<file path="config.mk">
export PLATFORM = asap7
export DESIGN_NAME = sr04_dist_proc
export DESIGN_NICKNAME = d
export VERILOG_FILES = /design/src/rtl/sr04_pkg.sv /design/src/rtl/bcd_dd_serial.sv /design/src/rtl/sr04_dist_proc.sv
export SDC_FILE = /design/constraint.sdc
export NUM_CORES = 1
export LEC_CHECK = 0
export BUFFER_PORTS_ARGS = -buffer_cell BUFx3_ASAP7_75t_R
export CAP_MARGIN = 30
export CORE_MARGIN = 2
export CORE_UTILIZATION = 45
export CORNER = WC
export DETAILED_ROUTE_END_ITERATION = 12
export PLACE_DENSITY = 0.66
export SETUP_SLACK_MARGIN = 30.0
export SLEW_MARGIN = 20
export SYNTH_ARGS = -nofsm -noshare
export SYNTH_HDL_FRONTEND = slang
export SYNTH_SLANG_ARGS = --single-unit
export TNS_END_PERCENT = 100
</file>
<file path="constraint.sdc">
# times in ps, capacitances in fF
create_clock -name clk -period 940 [get_ports clk]
set_clock_uncertainty 20 [all_clocks]
set_input_delay 188 -clock clk [delete_from_list [all_inputs] [get_ports clk]]
set_output_delay 188 -clock clk [all_outputs]
set_load 5 [all_outputs]
</file>
<file path="src/rtl/sr04_pkg.sv">
// Shared widths, FSM state encoding and the double-dabble step for the SR04 display path.
package sr04_pkg;

  localparam int DIST_W = 10;
  localparam int BCD_W  = 16;
  localparam int DD_W   = BCD_W + DIST_W;

  typedef enum logic [1:0] {IDLE, ACCUM, CONV, DONE} proc_state_t;

  // One double-dabble iteration on {bcd, bin}: add 3 to nibbles >= 5, then shift left.
  function automatic logic [DD_W-1:0] dd_step(input logic [DD_W-1:0] v);
    logic [DD_W-1:0] t;
    t = v;
    for (int i = 0; i < BCD_W / 4; i++) begin
      if (t[DIST_W + 4*i +: 4] >= 4'd5) begin
        t[DIST_W + 4*i +: 4] = t[DIST_W + 4*i +: 4] + 4'd3;
      end
    end
    return {t[DD_W-2:0], 1'b0};
  endfunction

endpackage

</file>
<file path="src/rtl/bcd_dd_serial.sv">
// Sequential 10-bit to 4-digit BCD converter, one bit per cycle; done pulses with bcd_o valid.
module bcd_dd_serial
  import sr04_pkg::*;
(
  input  logic              clk,
  input  logic              rst,
  input  logic              start_i,
  input  logic [DIST_W-1:0] bin_i,
  output logic [BCD_W-1:0]  bcd_o,
  output logic              done_o
);

  logic [DD_W-1:0] sh_q, sh_d;
  logic [3:0]      cnt_q, cnt_d;
  logic            act_q, act_d;

  // The first step is folded into the load so ten steps finish before done is raised.
  always_comb begin
    sh_d  = sh_q;
    cnt_d = cnt_q;
    act_d = act_q;
    if (start_i) begin
      sh_d  = dd_step({{BCD_W{1'b0}}, bin_i});
      cnt_d = 4'd9;
      act_d = 1'b1;
    end else if (act_q) begin
      if (cnt_q != 4'd0) begin
        sh_d  = dd_step(sh_q);
        cnt_d = cnt_q - 4'd1;
      end else begin
        act_d = 1'b0;
      end
    end
  end

  always_ff @(posedge clk or negedge rst) begin
    if (!rst) begin
      sh_q  <= '0;
      cnt_q <= '0;
      act_q <= 1'b0;
    end else begin
      sh_q  <= sh_d;
      cnt_q <= cnt_d;
      act_q <= act_d;
    end
  end

  assign bcd_o  = sh_q[DD_W-1:DIST_W];
  assign done_o = act_q && (cnt_q == 4'd0);

endmodule

</file>
<file path="src/rtl/sr04_dist_proc.sv">
// SR04 distance post-processor: clamp, power-of-two moving average, BCD conversion.
// state | meaning
// IDLE  | waiting for dist_valid
// ACCUM | update history and running sum, start conversion
// CONV  | double-dabble in progress
// DONE  | result registered, out_valid high
module sr04_dist_proc
  import sr04_pkg::*;
#(
  parameter int AVG_LOG2 = 2,
  parameter int MAX_CM   = 400
) (
  input  logic              clk,
  input  logic              rst,
  input  logic [DIST_W-1:0] dist_in,
  input  logic              dist_valid,
  input  logic              flush,
  output logic [BCD_W-1:0]  bcd_out,
  output logic              over_range,
  output logic              out_valid,
  output logic              busy
);

  localparam int DEPTH = 1 << AVG_LOG2;
  localparam int SUM_W = DIST_W + AVG_LOG2;
  localparam int PTR_W = (AVG_LOG2 > 0) ? AVG_LOG2 : 1;
  localparam logic [DIST_W-1:0] MAX_V = DIST_W'(MAX_CM);
  localparam logic [PTR_W-1:0]  PTR_LAST = PTR_W'(DEPTH - 1);

  proc_state_t       state_q, state_d;
  logic [DIST_W-1:0] s_q, s_d;
  logic              ovr_q, ovr_d;
  logic              primed_q, primed_d;
  logic [PTR_W-1:0]  ptr_q, ptr_d;
  logic [SUM_W-1:0]  sum_q, sum_d, sum_new;
  logic [DIST_W-1:0] hist_q [DEPTH];
  logic [DIST_W-1:0] hist_d [DEPTH];
  logic [BCD_W-1:0]  bcd_q, bcd_d;
  logic              over_q, over_d;
  logic              out_valid_q, out_valid_d;
  logic              dd_start, dd_done;
  logic [DIST_W-1:0] avg;
  logic [BCD_W-1:0]  dd_bcd;

  always_comb begin
    if (primed_q) begin
      sum_new = sum_q - SUM_W'(hist_q[ptr_q]) + SUM_W'(s_q);
    end else begin
      sum_new = SUM_W'(s_q) << AVG_LOG2;
    end
    avg = DIST_W'(sum_new >> AVG_LOG2);
  end

  always_comb begin
    state_d     = state_q;
    s_d         = s_q;
    ovr_d       = ovr_q;
    primed_d    = primed_q;
    ptr_d       = ptr_q;
    sum_d       = sum_q;
    hist_d      = hist_q;
    bcd_d       = bcd_q;
    over_d      = over_q;
    out_valid_d = 1'b0;
    dd_start    = 1'b0;
    if (flush) begin
      state_d  = IDLE;
      primed_d = 1'b0;
    end else begin
      case (state_q)
        IDLE: begin
          if (dist_valid) begin
            s_d     = (dist_in > MAX_V) ? MAX_V : dist_in;
            ovr_d   = (dist_in > MAX_V);
            state_d = ACCUM;
          end
        end
        ACCUM: begin
          sum_d = sum_new;
          if (!primed_q) begin
            for (int i = 0; i < DEPTH; i++) hist_d[i] = s_q;
            primed_d = 1'b1;
          end else begin
            hist_d[ptr_q] = s_q;
            ptr_d = (ptr_q == PTR_LAST) ? '0 : ptr_q + PTR_W'(1);
          end
          dd_start = 1'b1;
          state_d  = CONV;
        end
        CONV: begin
          if (dd_done) begin
            bcd_d       = dd_bcd;
            over_d      = ovr_q;
            out_valid_d = 1'b1;
            state_d     = DONE;
          end
        end
        DONE:    state_d = IDLE;
        default: state_d = IDLE;
      endcase
    end
  end

  always_ff @(posedge clk or negedge rst) begin
    if (!rst) begin
      state_q     <= IDLE;
      s_q         <= '0;
      ovr_q       <= 1'b0;
      primed_q    <= 1'b0;
      ptr_q       <= '0;
      sum_q       <= '0;
      for (int i = 0; i < DEPTH; i++) hist_q[i] <= '0;
      bcd_q       <= '0;
      over_q      <= 1'b0;
      out_valid_q <= 1'b0;
    end else begin
      state_q     <= state_d;
      s_q         <= s_d;
      ovr_q       <= ovr_d;
      primed_q    <= primed_d;
      ptr_q       <= ptr_d;
      sum_q       <= sum_d;
      hist_q      <= hist_d;
      bcd_q       <= bcd_d;
      over_q      <= over_d;
      out_valid_q <= out_valid_d;
    end
  end

  bcd_dd_serial u_dd (
    .clk     (clk),
    .rst     (rst),
    .start_i (dd_start),
    .bin_i   (avg),
    .bcd_o   (dd_bcd),
    .done_o  (dd_done)
  );

  assign bcd_out    = bcd_q;
  assign over_range = over_q;
  assign out_valid  = out_valid_q;
  assign busy       = (state_q != IDLE);

endmodule

</file>
## After elaboration in Yosys (flattened, before gate mapping)

Cells that the tools add are included.

| word-level totals | value |
|---|---|
| register bits after elaboration | 117 |
| output and inout port bits | 19 |

| operators by class | value |
|---|---|
| $add $sub $neg | 8 |
| order comparisons | 7 |
| equality and inequality tests | 6 |
| multiplexer cells | 34 |
| bitwise logic cells | 2 |
| reduce and logical (&&, ||, !) cells | 15 |

Operators by type and width:

| kind | count |
|---|---|
| $mux W26 | 3 |
| $bwmux W40 | 1 |
| $mux W10 | 4 |
| $mux W40 | 1 |
| $mux W4 | 6 |
| $bmux W10 S2 | 1 |
| $demux W10 S2 | 1 |
| $ge A4 B3 Y1 const B | 4 |
| $add A12 B10 Y12 | 1 |
| $add A4 B2 Y4 const B | 3 |
| $mux W12 | 1 |
| $sub A12 B10 Y12 | 1 |
| $gt A10 B9 Y1 const B | 1 |
| $mux W1 | 10 |
| $reduce_and A3 Y1 | 3 |
| $mux W2 | 4 |
| $pmux W2 S4 | 1 |
| $reduce_bool A2 Y1 | 4 |
| $eq A2 B2 Y1 const B | 3 |
| $ne A3 B3 Y1 const B | 2 |
| $reduce_and A2 Y1 | 3 |
| $logic_not A4 Y1 | 1 |
| $reduce_bool A4 Y1 | 1 |
| $sub A4 B1 Y4 const B | 1 |
| other kinds (10) | 11 |

## Depth between registers and ports, before layout

| logic depth | value |
|---|---|
| depth after elaboration | 8 |
| depth in mapped cells | 16 |

## By module

From an unflattened synthesis, not the netlist that was laid out.

| second synthesis, totals | value |
|---|---|
| cell total of the unflattened synthesis | 695 |
| area, all modules | 97.628 µm² |

Modules (own cells, without submodules):

| module | times used | cells each | area each (µm²) | sequential area each (µm²) |
|---|---|---|---|---|
| sr04_dist_proc | 1 | 483 | 69.459 | 30.705 |
| bcd_dd_serial | 1 | 212 | 28.169 | 11.372 |

## Least setup slack after synthesis

No wires, ideal clock.

| timing path | value |
|---|---|
| path type | register to register |
| from | reg ptr_q[1] |
| to | reg sum_q[10] |
| arrival | 773.2 ps |
| setup slack | 112.0 ps |
| cell stages (with the launch flop) | 16 |
| clock period less this slack | 828.0 ps |
| cells stage by stage | DFFASRHQNx1 -> BUFx6f -> BUFx2 -> OA211x2 -> AO21x1 -> FAx1 -> INVx1 -> FAx1 -> AO21x1 -> AO221x1 -> AO221x1 -> NAND2x1 -> MAJx2 -> OR2x2 -> AND4x1 -> AO21x1 |

| between the ends | value |
|---|---|
| longest elaborated chain between the ends | 7 |

RTL lines:

| item | line | RTL |
|---|---|---|
| start, declared | sr04_dist_proc.sv:34 | `logic [PTR_W-1:0] ptr_q, ptr_d;` |
| start signal, assigned | sr04_dist_proc.sv:121 | `ptr_q <= ptr_d;` |
| $not A2 Y3 (implied by the code) | sr04_dist_proc.sv:47 | `sum_new = sum_q - SUM_W'(hist_q[ptr_q]) + SUM_W'(s_q);` |
| $bmux W10 S2 | sr04_dist_proc.sv:47 |  |
| $mux W10 (implied by the code) (2 in series) | sr04_dist_proc.sv:47 |  |
| $sub A12 B10 Y12 | sr04_dist_proc.sv:47 |  |
| $add A12 B10 Y12 | sr04_dist_proc.sv:47 |  |
| $mux W12 | sr04_dist_proc.sv:46 | `if (primed_q) begin` |
| end signal, assigned | sr04_dist_proc.sv:122 | `sum_q <= sum_d;` |
| end, declared | sr04_dist_proc.sv:35 | `logic [SUM_W-1:0] sum_q, sum_d, sum_new;` |

Every way passes these cells. The select of a mux whose other input is x is not followed.
A chain may end at the register's enable or synchronous reset.

## Final worst setup path

| timing path | value |
|---|---|
| from | reg ptr_q[0] |
| to | reg sum_q[10] |

Same word-level chain as after synthesis.

==> results.sh <==
export IMPL_hold_class="in -> async"
export IMPL_cts_buffers=9
export IMPL_yosys_area_top_type_share_pct=45.4
export IMPL_grt_pass1_vias=5513
export IMPL_wl_um=1670
export IMPL_tightest_slew_ps=236
export IMPL_arrival_ps=892
export IMPL_fin_cells=877
export IMPL_regArea_um2=42.1
export IMPL_first_pass_iters=4
export IMPL_clock_fmax_mhz=1190
export IMPL_wl_m4_um=91
export IMPL_required_ps=991
export IMPL_critPathLaunchType="register"
export IMPL_dp_hpwl_um=1250
export IMPL_fp_dieArea_um2=337
export IMPL_place_inst=856
export IMPL_num_vias=5962
export IMPL_cp_max_fo=11
export IMPL_dr_wl_m3_um=900
export IMPL_multi_input_area_um2=44.1
export IMPL_drc_errors=0
export IMPL_die_w_um=18.4
export IMPL_grt_pass1_wl_um=2710
export IMPL_clk_latency_ps=101
export IMPL_initial_utilization_pct=46.3
export IMPL_final_cell_mix="DFFASRHQNx1, TIEHIx1, NAND2x1"
export IMPL_drive_gt1_share_pct=27.7
export IMPL_synth_seq_cells=111
export IMPL_slew_headroom_pct=26.1
export IMPL_crit_top_cell="AO21x1"
export IMPL_hold_violations=0
export IMPL_slew_viol_final=0
export IMPL_endpoint_kind="register"
export IMPL_power_uw=592
export IMPL_die_height_um=18.4
export IMPL_route_antenna_remaining_nets=0
export IMPL_worstSetupPathType="reg -> reg"
export IMPL_synth_area_top_cells="DFFASRHQNx1, NAND2x1, OA21x2"
export IMPL_syn_instance_count=643
export IMPL_grtUsageTotal_pct=6.03
export IMPL_period_minus_slack_ps=841
export IMPL_drt_m2_wl_um=639
export IMPL_final_setup_worst_slack_ps=99.3
export IMPL_ys_types=37
export IMPL_drtIter0Drc=189
export IMPL_grt_max_degree=67
export IMPL_grt_overflow_total=0
export IMPL_hold_slack_ps=57.0
export IMPL_cellPowerDensity_nw_per_um2=5710
export IMPL_final_nets=791
export IMPL_cts_tree="built"
export IMPL_syn2layout_area_growth_pct=11.8
export IMPL_slowest_delay_ps=121
export IMPL_gp_congestion=0.559
export IMPL_rsz0062_at_grt="no"
export IMPL_rows=52
export IMPL_vdd_ir_drop_max_uv=1890
export IMPL_status="completed"
export IMPL_p_leak_nw=942
export IMPL_synth_area_um2=92.7
export IMPL_yosysWarnings=1
export IMPL_period_share_pct=89.4
export IMPL_cp_num_buf_inv=2
export IMPL_fin_tns_setup_ps=0
export IMPL_root_buffer="BUFx4"
export IMPL_pre_cts_ws_ps=65.9
export IMPL_diodes=0
export IMPL_synth_top_cell_by_area="DFFASRHQNx1"
export IMPL_cts_sinks=111
export IMPL_yosysSeqAreaShare_pct=45.4
export IMPL_vias_per_cell=6.80
export IMPL_cts_clk_slew_worst_paths_ps=49
export IMPL_path_delay_family="compound AO/OA/AOI/OAI gates"
export IMPL_maxCapViolCount=0
export IMPL_crit_path_top_delay_cell="FAx1"
export IMPL_io_buffers=32
export IMPL_syn_avg_cell_area_um2=0.144
export IMPL_setup_viol=0
export IMPL_core_um2=200
export IMPL_crit_chain="INVx1 -> OA211x2 -> AO21x1 -> FAx1 -> INVx1 -> FAx1 -> AO21x1 -> AO221x1 -> AO221x1 -> NAND2x1 -> MAJx2 -> OR2x2 -> AND4x1 -> AO21x1"
export IMPL_n_fill_cell=1034
export IMPL_io_pins=33
export IMPL_routedWlPerCell_um=1.90
export IMPL_ctsLongestPathBuffers=2
export IMPL_htree_levels=3
worst register-to-register path, stage delays in order, from the launching register on:
cell and delay (ps):
DFFASRHQNx1 95, INVx1 50, OA211x2 79, AO21x1 41
FAx1 122, INVx1 38, FAx1 42, AO21x1 47
AO221x1 53, AO221x1 50, NAND2x1 31, MAJx2 44
OR2x2 28, AND4x1 47, AO21x1 27
sequential cells by signal, summed over array words and instances, names as in the netlist:
signal / cells
state_q: 2
bcd_out: 16
ptr_q: 2
over_range: 1
u_dd.sh_q: 25
sum_q: 12
u_dd.cnt_q: 4
ovr_q: 1
s_q: 9
primed_q: 1
out_valid: 1
u_dd.act_q: 1
hist_q: 36
through the flow:
stage | util (%) | instance area (µm²)
global placement | 50.4 | 101
floorplan | - | 97.5
CTS | 51.3 | 103
detailed placement | 50.5 | 101
global route | 51.8 | 104
finish | 51.8 | 104
layout make-up:
type,count,area share (%)
clock buffers,10,1.08
clock inverters,6,0.506
inverters,71,3.02
multi-input cells,415,42.5
flip-flops and latches,111,40.6
well taps,104,2.93
tie cells,111,4.68
repair buffers,49,4.68
final timing paths:
check                        startpoint           end  slack, ps  cells after the start
setup reg to reg               ptr_q[0]     sum_q[10]         99                     14
hold / removal                      rst   bcd_out[14]         57                      1
max in group asynchronous           rst     hist_q[0]        627                      3
hold reg to reg            u_dd.sh_q[2]  u_dd.sh_q[2]         61                      1
setup / recovery               ptr_q[0]     sum_q[10]         99                     14
min in group clk           u_dd.sh_q[2]  u_dd.sh_q[2]         61                      1
cells by family (layout without fill, tap and decap cells):
| kind of cell | after synthesis | after routing | share of synthesized area, % |
|---|---|---|---|
| compound gates | 212 | 212 | 24.7 |
| buf+inv | 116 | 136 | 7.02 |
| xor+xnor | 23 | 23 | 4.01 |
| simple gates | 165 | 165 | 16.0 |
| other cells | 1 | 111 | 0.0472 |
| flops | 111 | 111 | 45.4 |
| fa+ha+maj | 15 | 15 | 2.83 |
synthesized netlist by cell type, drive strengths merged:
cell type    n
MAJ          6
OAI22        5
OR2          9
AOI211       4
OAI21       17
BUF         45
OR4          4
XOR2         8
AND5         2
NOR2        13
AO22        10
AND4         4
NAND2       85
OA22         1
FA           9
AO21        60
AND3        15
TIEHI        1
AOI21       16
XNOR2       15
AND2        18
OR3         14
AO221        3
OA21        67
INV         71
OA211       23
AO211        1
AOI22        5
NAND3        1
DFFASRHQN  111
report_power, final:
part           switching, mW  leakage [nW]  internal [mW]  total (mW)
Combinational          0.156           653          0.177       0.334
Sequential            0.0422           261          0.159       0.201
Clock                 0.0370          27.6         0.0199      0.0569
routing by layer:
layer	global-route usage, %	vias to the layer above	part of all wire [%]
M1	-	2257	-
M2	13.0	3436	38
M3	13.3	229	54
M4	1.20	36	5.5
M5	1.53	2	2.0
M6	0	2	0
M7	0.116	-	0.18
repair_timing:
item / 4_1_cts / 5_1_grt
setup buffers: 0 / 1
gates resized for setup: 0 / 0
hold buffers: 0 / 0
endpoints found under the setup margin: 0 / 3
No activity file was read; power rests on OpenSTA's default activity.
